$ cat src/rtl/neuron_tdm_scheduler.sv
// Purpose: time-division scheduler that shares one neuron update datapath across N_NEURONS (v,u) contexts.
// Latency: tick->dp_start 1 cycle; each neuron takes 1 (ISSUE) + L (datapath) + 1 (COMMIT) cycles; spike->ev_valid 1 cycle.
// Backpressure: the datapath has none (start/done); spike events are valid/ready, and a push into a full FIFO without a pop is dropped (ev_drop).
// Optional feature: NEURON_SCHED_REFRACT_EN adds per-neuron refractory skipping (REFRACT_STEPS sweeps after a spike).
module neuron_tdm_scheduler #(
    parameter int N_NEURONS     = 8,
    parameter int IDX_W         = 3,
    parameter int DW            = 32,
    parameter int STEP_DIV      = 1024,
    parameter int FIFO_DEPTH    = 4
`ifdef NEURON_SCHED_REFRACT_EN
    ,
    parameter int REFRACT_STEPS = 2
`endif
) (
    input  logic             clk,
    input  logic             rst_n,
    input  logic             en,
    input  logic             clr_flags,
    output logic             dp_start,
    output logic [IDX_W-1:0] dp_idx,
    output logic [DW-1:0]    dp_v_in,
    output logic [DW-1:0]    dp_u_in,
    input  logic             dp_done,
    input  logic [DW-1:0]    dp_v_out,
    input  logic [DW-1:0]    dp_u_out,
    input  logic             dp_spike,
    output logic             ev_valid,
    output logic [IDX_W-1:0] ev_idx,
    input  logic             ev_ready,
    output logic             step_done,
    output logic [15:0]      step_cnt,
    output logic             busy,
    output logic             overrun,
    output logic             ev_drop
);

    localparam int CNT_W = (STEP_DIV > 1) ? $clog2(STEP_DIV) : 1;
    localparam int FA_W  = (FIFO_DEPTH > 1) ? $clog2(FIFO_DEPTH) : 1;
    localparam int FP_W  = FA_W + 1;
    localparam logic [IDX_W-1:0] LAST_IDX = IDX_W'(N_NEURONS - 1);
    localparam logic [CNT_W-1:0] TICK_AT  = CNT_W'(STEP_DIV - 1);

    typedef enum logic [1:0] {
        ST_IDLE   = 2'd0,
        ST_ISSUE  = 2'd1,
        ST_WAIT   = 2'd2,
        ST_COMMIT = 2'd3
    } state_t;

    state_t           r_state;
    state_t           w_state_nxt;
    logic [CNT_W-1:0] r_tick_cnt;
    logic             w_tick;
    logic [IDX_W-1:0] r_idx;
    logic             w_last;
    logic             w_skip;
    logic             w_commit;
    logic [DW-1:0]    r_res_v;
    logic [DW-1:0]    r_res_u;
    logic             r_res_spk;
    logic [15:0]      r_step_cnt;
    logic             r_overrun;
    logic             r_ev_drop;
    logic [DW-1:0]    r_v [N_NEURONS];
    logic [DW-1:0]    r_u [N_NEURONS];

    // spike event FIFO (pointers carry one extra wrap bit to tell full from empty)
    logic [IDX_W-1:0] r_fifo [FIFO_DEPTH];
    logic [FP_W-1:0]  r_wr_ptr;
    logic [FP_W-1:0]  r_rd_ptr;
    logic [FP_W-1:0]  w_fifo_cnt;
    logic             w_full;
    logic             w_empty;
    logic             w_pop;
    logic             w_push_req;
    logic             w_push;
    logic             w_drop;

    // Step tick divider: counts 0..STEP_DIV-1 while en is high, frozen otherwise.
    always_ff @(posedge clk or negedge rst_n) begin
        if (!rst_n) begin
            r_tick_cnt <= '0;
        end else if (en) begin
            if (r_tick_cnt == TICK_AT) begin
                r_tick_cnt <= '0;
            end else begin
                r_tick_cnt <= r_tick_cnt + CNT_W'(1);
            end
        end
    end

    assign w_tick = en && (r_tick_cnt == TICK_AT);
    assign w_last = (r_idx == LAST_IDX);

    // FSM state register.
    always_ff @(posedge clk or negedge rst_n) begin
        if (!rst_n) begin
            r_state <= ST_IDLE;
        end else begin
            r_state <= w_state_nxt;
        end
    end

    // FSM next state and per-cycle strobes; a skipped neuron retires directly from ISSUE.
    always_comb begin
        w_state_nxt = r_state;
        w_commit    = 1'b0;
        dp_start    = 1'b0;
        case (r_state)
            ST_IDLE: begin
                if (w_tick) begin
                    w_state_nxt = ST_ISSUE;
                end
            end
            ST_ISSUE: begin
                if (w_skip) begin
                    w_commit    = 1'b1;
                    w_state_nxt = w_last ? ST_IDLE : ST_ISSUE;
                end else begin
                    dp_start    = 1'b1;
                    w_state_nxt = ST_WAIT;
                end
            end
            ST_WAIT: begin
                if (dp_done) begin
                    w_state_nxt = ST_COMMIT;
                end
            end
            ST_COMMIT: begin
                w_commit    = 1'b1;
                w_state_nxt = w_last ? ST_IDLE : ST_ISSUE;
            end
            default: begin
                w_state_nxt = ST_IDLE;
            end
        endcase
    end

    assign step_done = w_commit && w_last;
    assign busy      = (r_state != ST_IDLE);

    // Sweep index, datapath result capture and completed-sweep counter.
    always_ff @(posedge clk or negedge rst_n) begin
        if (!rst_n) begin
            r_idx      <= '0;
            r_res_v    <= '0;
            r_res_u    <= '0;
            r_res_spk  <= 1'b0;
            r_step_cnt <= '0;
        end else begin
            if ((r_state == ST_IDLE) && w_tick) begin
                r_idx <= '0;
            end else if (w_commit && !w_last) begin
                r_idx <= r_idx + IDX_W'(1);
            end
            // dp_done is only meaningful while an update is outstanding
            if ((r_state == ST_WAIT) && dp_done) begin
                r_res_v   <= dp_v_out;
                r_res_u   <= dp_u_out;
                r_res_spk <= dp_spike;
            end
            if (step_done) begin
                r_step_cnt <= r_step_cnt + 16'd1;
            end
        end
    end

    // Neuron state storage: written back only in COMMIT, so operands stay stable during WAIT.
    always_ff @(posedge clk or negedge rst_n) begin
        if (!rst_n) begin
            for (int i = 0; i < N_NEURONS; i++) begin
                r_v[i] <= '0;
                r_u[i] <= '0;
            end
        end else if (r_state == ST_COMMIT) begin
            r_v[r_idx] <= r_res_v;
            r_u[r_idx] <= r_res_u;
        end
    end

    assign dp_idx  = r_idx;
    assign dp_v_in = r_v[r_idx];
    assign dp_u_in = r_u[r_idx];

`ifdef NEURON_SCHED_REFRACT_EN
    localparam int RC_W = (REFRACT_STEPS > 0) ? $clog2(REFRACT_STEPS + 1) : 1;

    logic [RC_W-1:0] r_refr [N_NEURONS];

    assign w_skip = (r_refr[r_idx] != '0);

    // Refractory counters: loaded when a neuron fires, decremented each sweep it is passed over.
    always_ff @(posedge clk or negedge rst_n) begin
        if (!rst_n) begin
            for (int i = 0; i < N_NEURONS; i++) begin
                r_refr[i] <= '0;
            end
        end else if ((r_state == ST_COMMIT) && r_res_spk) begin
            r_refr[r_idx] <= RC_W'(REFRACT_STEPS);
        end else if ((r_state == ST_ISSUE) && w_skip) begin
            r_refr[r_idx] <= r_refr[r_idx] - RC_W'(1);
        end
    end
`else
    assign w_skip = 1'b0;
`endif

    assign w_fifo_cnt = r_wr_ptr - r_rd_ptr;
    assign w_full     = (w_fifo_cnt == FP_W'(FIFO_DEPTH));
    assign w_empty    = (r_wr_ptr == r_rd_ptr);
    assign w_pop      = !w_empty && ev_ready;
    assign w_push_req = (r_state == ST_COMMIT) && r_res_spk;
    // a pop in the same cycle frees the slot, so a push onto a full FIFO still lands
    assign w_push     = w_push_req && (!w_full || w_pop);
    assign w_drop     = w_push_req && w_full && !w_pop;

    assign ev_valid = !w_empty;
    assign ev_idx   = r_fifo[r_rd_ptr[FA_W-1:0]];

    // FIFO pointers.
    always_ff @(posedge clk or negedge rst_n) begin
        if (!rst_n) begin
            r_wr_ptr <= '0;
            r_rd_ptr <= '0;
        end else begin
            if (w_push) begin
                r_wr_ptr <= r_wr_ptr + FP_W'(1);
            end
            if (w_pop) begin
                r_rd_ptr <= r_rd_ptr + FP_W'(1);
            end
        end
    end

    // FIFO storage, cleared so ev_idx reads 0 out of reset.
    always_ff @(posedge clk or negedge rst_n) begin
        if (!rst_n) begin
            for (int i = 0; i < FIFO_DEPTH; i++) begin
                r_fifo[i] <= '0;
            end
        end else if (w_push) begin
            r_fifo[r_wr_ptr[FA_W-1:0]] <= r_idx;
        end
    end

    // Sticky status flags: a new event in the same cycle as clr_flags keeps the flag set.
    always_ff @(posedge clk or negedge rst_n) begin
        if (!rst_n) begin
            r_overrun <= 1'b0;
            r_ev_drop <= 1'b0;
        end else begin
            if (w_tick && (r_state != ST_IDLE)) begin
                r_overrun <= 1'b1;
            end else if (clr_flags) begin
                r_overrun <= 1'b0;
            end
            if (w_drop) begin
                r_ev_drop <= 1'b1;
            end else if (clr_flags) begin
                r_ev_drop <= 1'b0;
            end
        end
    end

    assign step_cnt = r_step_cnt;
    assign overrun  = r_overrun;
    assign ev_drop  = r_ev_drop;

endmodule

$ cat config.mk
export PLATFORM = asap7
export DESIGN_NAME = neuron_tdm_scheduler
export DESIGN_NICKNAME = d
export VERILOG_FILES = /design/src/rtl/neuron_tdm_scheduler.sv
export SDC_FILE = /design/constraint.sdc
export NUM_CORES = 1
export LEC_CHECK = 0
export ABC_AREA = 1
export BUFFER_PORTS_ARGS = -buffer_cell BUFx2_ASAP7_75t_R
export CORE_MARGIN = 2
export CORE_UTILIZATION = 63
export CORNER = TC
export CTS_BUF_LIST = BUFx8_ASAP7_75t_R
export CTS_CLUSTER_SIZE = 12
export DETAILED_ROUTE_END_ITERATION = 7
export PLACE_DENSITY = 0.9
export REMOVE_ABC_BUFFERS = 1
export SYNTH_ARGS = -nofsm -noshare
export SYNTH_HDL_FRONTEND = slang
export SYNTH_SLANG_ARGS = --single-unit
$ cat constraint.sdc
# times in ps, capacitances in fF
create_clock -name clk -period 410 [get_ports clk]
set_clock_uncertainty 15 [all_clocks]
set_input_delay 61.5 -clock clk [delete_from_list [all_inputs] [get_ports clk]]
set_output_delay 61.5 -clock clk [all_outputs]
set_load 5 [all_outputs]
* After elaboration in Yosys (flattened, before gate mapping)
Index checks and enable logic that the tools add are counted.
** Word-level totals
- Output and inout port bits :: 92
- Logic and storage cells :: 106
- Flip-flop bits (word level) :: 628
** Cells by class
- $add $sub $neg :: 6
- Reduce and logical (&&, ||, !) cells :: 24
- Bitwise logic cells :: 3
- $lt $le $gt $ge :: 5
- Muxes and demuxes :: 28
- Eq/ne operators :: 9
** Operator list (count)
- 256-bit bitwise mux :: 2
- 32-bit binary-select mux with 3-bit select :: 2
- 32-bit 2-to-1 mux :: 5
- 32-bit demux with 3-bit select :: 1
- 16-bit by 1-bit adder with 16-bit output (second input constant) :: 1
- 3-bit 2-to-1 mux :: 5
- 1-bit logical AND :: 13
- 12-bit bitwise mux :: 1
- 10-bit by 1-bit adder with 10-bit output (second input constant) :: 1
- 10-bit == test (second input constant) :: 1
- 10-bit 2-to-1 mux :: 1
- 3-bit by 1-bit adder with 3-bit output (second input constant) :: 3
- 2-bit case mux with 4 select lines :: 1
- 2-bit nonzero test :: 4
- 3-bit binary-select mux with 2-bit select :: 1
- 3-bit demux with 2-bit select :: 1
- 3-bit == test (second input constant) :: 2
- 3-bit greater-or-equal comparator (second input constant) :: 2
- 1-bit 2-to-1 mux :: 6
- 2-bit inverter with 3-bit output :: 2
- 2-bit == test (second input constant) :: 2
- 4-bit greater-or-equal comparator (second input constant) :: 1
- 1-bit zero test :: 4
- 4-bit by 1-bit < comparator with 1-bit output (second input constant) :: 1
- other kinds (10) :: 12

* Logic depth before layout (Yosys ltp)
Gate-level depths: netlist of run 1.
- Depth after elaboration :: 6
- Depth in mapped cells :: 9

* Worst setup path after synthesis of run 1
Ideal clock, no wire load.
- Kind :: reg2out
- From :: register r_idx[0], in the netlist dp_idx[0]
- To :: output port dp_u_in[13]
- Slack :: 74.8 ps
- Arrival time :: 258.7 ps
- Path buffers :: 3
- Required time :: 333.5 ps
- Stages on the path, launching flop included :: 9
- Path through :: DFFASRHQNx1 BUFx3 INVx2 NOR2x1 BUFx2 BUFx2 AO22x1 OR3x1 AND2x2
** On the way
- Word-level cells in the longest chain between the ends :: 4
** Ends and longest elaborated chain
- start: declaration :: RTL line 55 : logic [IDX_W-1:0] r_idx;
- start signal: assignment :: RTL line 155 : r_idx <= r_idx + IDX_W'(1);
- 3-bit inverter with 4-bit output (not written as such) :: RTL line 184 : assign dp_u_in = r_u[r_idx];
- 32-bit binary-select mux with 3-bit select :: RTL line 184
- 32-bit 2-to-1 mux (not written as such) (2 in a row) :: RTL line 184
- end: declaration :: RTL line 23 : output logic [DW-1:0] dp_u_in,
No other way between the ends. The select of a mux whose other input is x is not followed.

* Worst setup path in the final report of run 1
- From :: register r_idx[0], in the netlist dp_idx[0]
- To :: output port dp_u_in[21]
The elaborated chain is that of the path after synthesis.

==> results of run 1 <==
[cell type report]
| type | count | area (sq um) | area share |
|---|---|---|---|
| Clock buffer | 98 | 17.1 | 0.0319 |
| Timing Repair Buffer | 394 | 41.8 | 0.0777 |
| Clock inverter | 37 | 2.22 | 0.00412 |
| Sequential cell | 628 | 238 | 0.442 |
| Tap cell | 248 | 7.23 | 0.0134 |
| Tie cell | 628 | 27.5 | 0.0510 |
| Inverter | 565 | 24.9 | 0.0462 |
| Multi-Input combinational cell | 1797 | 179 | 0.333 |
[registers in the layout, summed over array words and instances (netlist names)]
name        count
dp_idx          3
r_rd_ptr        3
r_u           256
r_tick_cnt     10
r_res_u        32
r_res_v        32
r_v           256
ev_drop         1
r_state         2
step_cnt       16
overrun         1
r_fifo         12
r_res_spk       1
r_wr_ptr        3
[Yosys cell counts, types with 4 or more instances]
cell         number
AND3x1           11
DFFASRHQNx1     628
OA21x2          523
NAND2x1         272
XNOR2x2           4
AO221x1         105
BUFx3            60
AO21x1          332
OA22x2           52
AO22x1           26
AO21x2            5
NAND2x2           5
XOR2x2           20
NOR2x1          363
AND2x2           20
INVx1           562
AOI21x1           6
OAI21x1           4
OR3x1            28
NAND3x1           4
BUFx2           219
[metal layers]
| metal | wire [um] | vias to the layer above | global-route usage |
|---|---|---|---|
| M1 | - | 11400 | - |
| M2 | 3020 | 17900 | 0.286 |
| M3 | 5270 | 3035 | 0.266 |
| M4 | 1630 | 293 | 0.0261 |
| M5 | 283 | 6 | 0.0228 |
| M6 | 1 | 2 | 0 |
| M7 | 0 | - | 0 |
[what timing repair did]
item / in CTS / in global routing
pin swaps: 60 / 52
endpoints found under the hold margin: 130 / 1
hold buffers: 138 / 1
setup endpoints to repair: 65 / 154
gates cloned: 17 / 2
setup buffers: 19 / 2
[cell families (layout without fill, tap and decap cells)]
family	count (synthesis)	count (layout)	share of synthesized area
compound gates	1056	1056	0.239
other cells	1	628	0.0000945
simple gates	715	715	0.138
xor+xnor	26	26	0.00907
flops	628	628	0.514
buf+inv	845	1094	0.0996
[report_power, final]
group | switching [W] | total, W | internal [W] | leakage [nW]
Combinational | 0.00175 | 0.00331 | 0.00156 | 292
Clock | 0.000660 | 0.00149 | 0.000826 | 25.0
Sequential | 0.000522 | 0.00250 | 0.00197 | 95.2
Total | 0.00293 | 0.00729 | 0.00436 | 412
[final timing paths]
| kind | start | endpoint | slack, ps | depth (start not counted) |
|---|---|---|---|---|
| min reg2reg | step_cnt[14]$_DFFE_PN0P_ | step_cnt[14]$_DFFE_PN0P_ | 49 | 1 |
| min | dp_u_out[24] | r_res_u[24]$_DFFE_PN0P_ | 8 | 4 |
| min in group asynchronous | rst_n | r_u[195]$_DFFE_PN0P_ | 9 | 3 |
| max reg2reg | dp_idx[0]$_DFFE_PN0P_ | r_v[68]$_DFFE_PN0P_ | -6 | 10 |
| max | dp_idx[0]$_DFFE_PN0P_ | dp_u_in[21] | -34 | 8 |
| max in group asynchronous | rst_n | r_res_v[29]$_DFFE_PN0P_ | 299 | 3 |
[worst max-delay path: stages, from the launching register on]
cell and delay, ps:
DFFASRHQNx1 61, BUFx3 28, INVx5 12, NOR2x2 18, BUFx3 26, BUFx12f 23, AO221x1 42, OA22x2 28
BUFx3 23
[stage by stage]
step	hold WS (ps)	total power, W	cells	TNS, ps	util
4_1_cts	0.0891	0.00723	4390	-1454	0.742
3_5_place_dp	42.6	0.00533	4081	0	0.687
5_1_grt	1.74	0.00750	4395	-2386	0.744
3_3_place_gp	43.1	0.00530	4081	0	0.687
6_report	7.68	0.00729	4395	-1530	0.744
2_1_floorplan	25.3	0.00473	3618	-512389	-
==> run metrics, run 1 <==
status finished, violations left; failing checks negative setup slack; largest net degree at the start of global routing about 110; Slew HR 0.247; Avg WL per Cell ~2.3 um; peak supply drop between 7 and 8 mV; Core Region just over 700 sq um; IO buf count between 150 and 200; slack of the critical path -34.5 ps; Synth Register Bits between 600 and 700; worst slew pin tran roughly 240 ps; final antenna-violating net count 0; Synth area leaders DFFASRHQNx1 51%, OA21x2 12%, NOR2x1 6.9%; Crit path arrival time between 300 and 400 ps; Sink Count about 630; final WL ~10 mm; CP max FO 42; worst hold-check path type in -> reg; average size of a mapped cell 0.142 sq um; most frequent cells in the layout 628 x DFFASRHQNx1, 628 x TIEHIx1, 585 x INVx1; Req. time, crit path between 300 and 400 ps; Mapped Cells ~3300; number of global-route vias before repair ~29000; Synth top area share 0.514; row cnt between 90 and 100; share of layout cells above drive strength 1 0.281; nets between 4000 and 5000; CTS tree built; die width 31.1 um; DIE AREA between 900 and 1000 sq um; Reg clk slew, reported paths between 15 and 20 ps; Crit Path Class reg -> out; worst-skew pair later-pin latency ~90 ps; Netlist cell types 34; YS warnings 1; RSZ-0062 raised after global routing true; Seq/Total Area, Yosys 0.514; Fmax 2250 MHz; CTS H-tree depth 3; Final Instance Area 538 sq um; remaining global-route overflow 0; num ports between 150 and 200; # DRC 0; dpl ws 16.9 ps; CTS root buffer BUFx8; first-pass GRT wire length about 16 mm; n_diodes 0; final hold violations 0; CTS Buffer Depth 3; 1st-iter DRT viols approximately 1200; Fill cells 3279; Post-synth top flop DFFASRHQNx1; Critical Path End Type output pin; asr flop ratio synth 1.00; mapped cell area roughly 460 sq um; Leak Pwr 412 nW; instance area at placement 497 sq um; max cap viols 0; Critical Path Start Type flip-flop; first-pass iteration count of the detailed router 4; Num CTS Buffers 75; gp weighted congestion 0.549; initial core utilization 0.640; DPL Wire Length 5.66 mm; Vias/cell 7.43; Yosys top cell by area DFFASRHQNx1; Global Route Usage Sum 0.123; Die Height a little over 30 um; total number of vias 32700; # setup viols final 73; pwr/cell area ~14000 nW/um^2; Final min period roughly 440 ps; Max Slew Vio Count 0; fin crit share 1.08; area delta synth->final 16.2%
Power figures use the tool's default switching activity.
==> run 2, diff against run 1 <==
--- a/config.mk
+++ b/config.mk
@@ -6,5 +6,4 @@
 export NUM_CORES = 1
 export LEC_CHECK = 0
-export ABC_AREA = 1
 export BUFFER_PORTS_ARGS = -buffer_cell BUFx2_ASAP7_75t_R
 export CORE_MARGIN = 2
==> constraint.sdc (replaced) <==
# times in ps, capacitances in fF
create_clock -name clk -period 410 [get_ports clk]
set_clock_uncertainty 15 [all_clocks]
set_input_delay 82 -clock clk [delete_from_list [all_inputs] [get_ports clk]]
set_output_delay 82 -clock clk [all_outputs]
set_load 5 [all_outputs]
==> run 2 against run 1 <==
Compared with the run above: the run still ends with negative setup slack unresolved; first-iteration DRC count shrank 14%; fmax shrank 7.7%; sequential cell count is the same; synthesized cell count shrank 2.9%; sequential power grew 59%; synthesized area grew 1.6%; clock-buffer cell count shrank 1; critical path depth shrank 1; cell area grew 1.7%; cell count shrank 3.0%; via count grew 2.1%; worst setup slack lost 37 ps; largest cell class unchanged; largest power group unchanged.
==> run metrics, run 2 <==
Core Region 736 sq um (+1.8%); worst-skew pair later-pin latency 93 ps (about the same); asr flop ratio synth 1.00 (unchanged); sw power 0.00402 W (+37%); Seq/Total Area, Yosys 0.506 (-0.00827); Global Route Usage Sum 0.130 (+0.00696); final hold violations 0 (unchanged); max cap viols 0 (unchanged); Fill cells 3239 (-1.2%); remaining global-route overflow 0 (unchanged); CTS H-tree depth 3 (unchanged); utilization after layout 0.744 (about the same); Critical Path Start Type flip-flop; Power Internal 0.00649 W (+49%); Critical Path End Type output pin; synth cell count leaders 628 x DFFASRHQNx1, 393 x NAND2x1, 335 x AOI21x1; most frequent cells in the layout 628 x DFFASRHQNx1, 628 x TIEHIx1, 379 x NAND2x1; Hold Crit Start dp_u_out[24]; Tot Pwr 0.0105 W (+44%); Mapped Cells 3175 (-2.9%); pwr/cell area 19200 nW/um^2 (+42%); Reg clk slew, reported paths 16 ps (about the same); mapped cell area 471 sq um (+1.6%); row cnt 100 (+1.0%); R2R cell count 9 (-1); RSZ-0062 raised after global routing true; Flop pwr share 0.379 (+0.037); most common cell in the synthesized netlist DFFASRHQNx1; 1st-iter DRT viols 1050 (-14%); CTS root buffer BUFx8; Post-synth top flop DFFASRHQNx1; n_diodes 0 (unchanged); fin crit share 1.17 (+0.0907); Num CTS Buffers 76 (+1.3%); worst hold-check path type in -> reg; CP max FO 33 (-21%); instance area at placement 508 sq um (+2.1%); CTS Buffer Depth 3 (unchanged); # DRC 0 (unchanged); reg2reg start dp_idx[0]$_DFFE_PN0P_; Synth area leaders DFFASRHQNx1 51%, AOI21x1 8.3%, NAND2x1 7.3%; Crit path largest cell delay 73 ps (+12 ps); setup TNS -3703 ps (-2173 ps); Avg WL per Cell 2.58 um (+11%); Synth top area share 0.506 (-0.00827); gp weighted congestion 0.565 (+3.0%); r2r setup slk -13 ps (-7 ps); YS warnings 1 (unchanged); Vias/cell 7.83 (+5.3%); Synth Register Bits 628 (unchanged); Final min period 482 ps (+37.2 ps); Leak Pwr 401 nW (-2.7%); worst slew pin tran 280 ps (+39.4 ps); area delta synth->final 16.3% (about the same); Slowest-stage cell, CP DFFASRHQNx1; Die Height 31.3 um (+0.71%); total number of vias 33400 (+2.1%); Crit Path Class reg -> out; DIE AREA 982 sq um (+1.4%); Netlist cell types 26 (-24%); Slew HR 0.124 (-0.123); critical-path cell list BUFx6f, BUFx6f, BUFx12f, OA211x2, OR3x1, OA21x2, BUFx6f; Sw Share 0.382 (-0.0200); Req. time, crit path 313 ps (-21 ps); Hold EP r_res_u[24]$_DFFE_PN0P_; first-pass iteration count of the detailed router 4 (unchanged); share of layout cells above drive strength 1 0.346 (+0.0654); worst reg2reg path endpoint r_u[6]$_DFFE_PN0P_; DPL Wire Length 6.39 mm (+13%); Multi-input gate area 201 sq um (+12%); Sink Count 628 (unchanged); # setup viols final 82 (+12%); largest net degree at the start of global routing 120 (+12%); number of global-route vias before repair 29700 (+1.4%); initial core utilization 0.639 (-0.00115); CP most frequent cell BUFx6f; Crit path arrival time 385 ps (+17 ps); final WL 11.0 mm (+7.7%); Final Instance Area 548 sq um (+1.7%); worst hold stages 3 (-1); IO buf count 162 (unchanged); first-pass GRT wire length 16.5 mm (+5.7%); Combinational Power Share 0.480 (+0.026); Fmax 2080 MHz (-7.7%); average size of a mapped cell 0.148 sq um (+4.7%); nets 4022 (-3.3%); status finished, violations left; failing checks negative setup slack; Largest regs r_u x256, r_v x256; hold slack 11.3 ps (+3.64 ps); slack of the critical path -71.7 ps (-37.2 ps); Storage cell area 238 sq um (unchanged); clock power share 0.141 (-0.063); final antenna-violating net count 0 (unchanged); die width 31.3 um (+0.71%); CTS tree built; Max Slew Vio Count 0 (unchanged); Yosys top cell by area DFFASRHQNx1; num ports 163 (unchanged); peak supply drop 11.8 mV (+62%)
-- run 2: cell count changes after synthesis, moves of 196 or more --
cell | before | now
INVx1 | 562 | 229
AND2x2 | 20 | 329
OA21x2 | 523 | 260
OA211x2 | 0 | 196
NOR2x1 | 363 | 72
AOI21x1 | 6 | 335
-- run 2: worst max-delay path: cells and delay by family (launching register included) --
kind / cells / cell delay (ps)
buf+inv: 4 / 97
simple gates: 1 / 30
compound gates: 2 / 74
flops: 1 / 73
-- run 2: area by class of cell --
type / instances / share of cell area
clock buffers: 97 / 0.0310
clock inverters: 40 / 0.00389
inverters: 229 / 0.0189
multi-input cells: 2016 / 0.368
flip-flops and latches: 628 / 0.435
well taps: 251 / 0.0134
tie cells: 628 / 0.0502
repair buffers: 372 / 0.0803
-- run 2: metrics by stage --
step / worst slack (ps) / std cells
finish: -71.7 / 4261
global placement: 31.6 / 4000
global route: -75.1 / 4261
detailed placement: 27.6 / 4000
floorplan: -2096 / 3500
CTS: -55.3 / 4241
-- run 2: timing repair --
item | 4_1_cts | 5_1_grt
setup buffers | 14 | 12
resized for setup | 192 | 70
endpoints found under the hold margin | 99 | 0
setup endpoints to repair | 65 | 77
pin swaps | 22 | 21
hold buffers | 73 | 0
cloned | 17 | 11
-- run 2: how the worst max path moves through the flow --
stage                               start                    to  slack [ps]  cells after the start
floorplan           dp_idx[1]$_DFFE_PN0P_  r_u[128]$_DFFE_PN0P_       -2096                      4
global placement    dp_idx[0]$_DFFE_PN0P_           dp_v_in[13]          32                      6
detailed placement  dp_idx[0]$_DFFE_PN0P_           dp_u_in[31]          28                      7
CTS                 dp_idx[0]$_DFFE_PN0P_           dp_u_in[15]         -55                      9
global route        dp_idx[1]$_DFFE_PN0P_           dp_u_in[17]         -75                      7
finish              dp_idx[1]$_DFFE_PN0P_           dp_u_in[17]         -72                      7
-- run 2: cell families (layout without fill, tap and decap cells) --
group	Yosys count	count (layout)	share of synthesized area
DFF	628	628	0.506
and+or+nand+nor	982	983	0.184
xor gates and xnor gates	28	28	0.00957
AOI/OAI and AO/OA	1005	1005	0.233
other	1	628	0.0000929
buffers and inverters	531	738	0.0683
-- run 2: per-layer routing --
metal  vias up  routed length [um]  global-route usage
M3        3376                5560               0.271
M2       18400                3300               0.312
M5           2                 232              0.0211
M1       11300                   -                   -
M7           -                   0                   0
M4         261                1890              0.0342
M6           0                   0                   0
-- run 2: power groups by stage --
stage                     clock network [W]  registers, W  logic [W]
final                               0.00148       0.00398    0.00505
after global routing                0.00155       0.00403    0.00523
after CTS                           0.00148       0.00396    0.00485
after detailed placement                  0       0.00399    0.00440
after global placement                    0       0.00397    0.00434
after floorplan                           0       0.00395    0.00291
==> run 3, diff against run 2 <==
- SETUP_SLACK_MARGIN: not set -> 40.0
==> run 3 against run 2 <==
Compared with the run above: sequential power about the same; fmax rose by 1.2%; the run still ends with negative setup slack unresolved; routed wire length up 3.2%; first-iteration DRC count is essentially flat; clock power about the same; sequential cell count unchanged; die area stayed put; cell count up 0.63%; worst setup slack better by 5.6 ps; global-route usage increased by 0.11 points.
==> run metrics, run 3 (synthesis results as in run 2) <==
status finished, violations left; failing checks negative setup slack; Leak Pwr 414 nW (+3.1%); Sink Count 628 (unchanged); # setup viols final 76 (-7.3%); r2r setup slk -21 ps (-8 ps); Reg clk slew, reported paths 16 ps (about the same); CTS Buffer Depth 3 (unchanged); Vias/cell 7.88 (+0.61%); row cnt 100 (unchanged); Slew HR 0.0253 (-0.0990); CP max FO 19 (-42%); CP endpoint dp_v_in[29]; n_diodes 0 (unchanged); reg2reg start dp_idx[0]$_DFFE_PN0P_; Critical Path End Type output pin; worst slew pin tran 312 ps (+31.7 ps); IO buf count 162 (unchanged); CTS tree built; CTS root buffer BUFx8; RSZ-0062 raised after global routing true; utilization after layout 0.751 (+0.00751); Max Slew Vio Count 0 (unchanged); Hold Crit Start dp_u_out[24]; Die Height 31.3 um (unchanged); Critical Path Start Type flip-flop; initial core utilization 0.639 (unchanged); CTS H-tree depth 3 (unchanged); CP startpoint dp_idx[0]$_DFFE_PN0P_; total number of vias 33800 (+1.3%); worst reg2reg path endpoint step_cnt[12]$_DFFE_PN0P_; number of global-route vias before repair 29800 (+0.36%); share of layout cells above drive strength 1 0.354 (+0.00784); Largest regs r_u x256, r_v x256; Crit path arrival time 379 ps (-6 ps); final antenna-violating net count 0 (unchanged); die width 31.3 um (unchanged); setup TNS -3929 ps (-226 ps); placed cell count 4000 (unchanged); worst-skew pair later-pin latency 93 ps (about the same); nets 4049 (+0.67%); 1st-iter DRT viols 1051 (+0.095%); num ports 163 (unchanged); Avg WL per Cell 2.64 um (+2.5%); peak supply drop 11.6 mV (-2.4%); remaining global-route overflow 0 (unchanged); DPL Wire Length 6.39 mm (unchanged); R2R cell count 10 (+1); Num CTS Buffers 76 (unchanged); slack of the critical path -66.1 ps (+5.56 ps); Req. time, crit path 313 ps (about the same); pwr/cell area 19200 nW/um^2 (about the same); max cap viols 0 (unchanged); fin crit share 1.16 (-0.0136); Core Region 736 sq um (unchanged); final std cells w/o fill 4288 (+0.63%); Fmax 2100 MHz (+1.2%); largest net degree at the start of global routing 120 (unchanged); first-pass GRT wire length 16.7 mm (+0.77%); first-pass iteration count of the detailed router 4 (unchanged); area delta synth->final 17.5%; most frequent cells in the layout 628 x DFFASRHQNx1, 628 x TIEHIx1, 366 x NAND2x1; final WL 11.3 mm (+3.2%); Global Route Usage Sum 0.131 (+0.00108); DIE AREA 982 sq um (unchanged); gp weighted congestion 0.565 (unchanged); Final min period 476 ps (-5.56 ps); # DRC 0 (unchanged); Crit Path Class reg -> out; worst hold-check path type in -> reg; final hold violations 0 (unchanged)
## run 3: report_power, final
part           total (W)  switching, W  leakage, nW  internal, W
clock network    0.00149      0.000668         24.8     0.000819
logic            0.00513       0.00250          279      0.00263
registers        0.00399      0.000895          109      0.00309
## run 3: metrics by stage
stage                     hold WS (ps)  total power (W)  area [sq um]  setup slack [ps]
after detailed placement          41.5          0.00839           508              27.6
final                             10.9           0.0106           553             -66.1
after floorplan                   39.6          0.00686           476             -2096
after global placement            40.9          0.00831           508              31.6
after CTS                         4.66           0.0103           544             -55.2
after global routing              4.80           0.0109           553             -74.8
## run 3: worst min path at each step
stage / endpoint / slack (ps) / depth (start not counted)
after floorplan: r_u[32]$_DFFE_PN0P_ / 40 / 1
after global placement: r_u[52]$_DFFE_PN0P_ / 41 / 1
after detailed placement: r_u[49]$_DFFE_PN0P_ / 42 / 1
after CTS: r_res_v[11]$_DFFE_PN0P_ / 5 / 3
after global routing: r_res_u[9]$_DFFE_PN0P_ / 5 / 3
final: r_res_u[24]$_DFFE_PN0P_ / 11 / 3
## run 3: layer usage
layer | GRT usage | vias up | wire (um)
M1 | - | 11400 | -
M2 | 0.315 | 18600 | 3350
M3 | 0.274 | 3504 | 5730
M4 | 0.0343 | 242 | 2030
M5 | 0.0215 | 2 | 227
M6 | 0 | 0 | 0
M7 | 0 | - | 0
## run 3: layout make-up
type | count | area (sq um)
Clock buffer | 97 | 17.0
Clock inverter | 40 | 2.13
Fill cell | 3125 | 183
Inverter | 229 | 10.3
Multi-Input combinational cell | 2015 | 202
Sequential cell | 628 | 238
Tap cell | 251 | 7.32
Tie cell | 628 | 27.5
Timing Repair Buffer | 398 | 48.6
Timing Repair inverter | 2 | 0.175
## run 3: critical path, cell delays in order (launching register included)
cell and delay [ps]:
DFFASRHQNx1 66, BUFx6f 26, BUFx12f 22, INVx6 16, BUFx12f 23, OA211x2 44
AO21x1 27, OA21x2 26, BUFx3 24
## run 3: repair_timing
action                     in CTS  in global routing
setup endpoints to repair      78                266
setup buffers                  24                 14
pin swaps                      29                 53
hold buffers                   73                  0
cloned                         18                 22
hold endpoints to repair       99                  0
resized for setup             214                 94
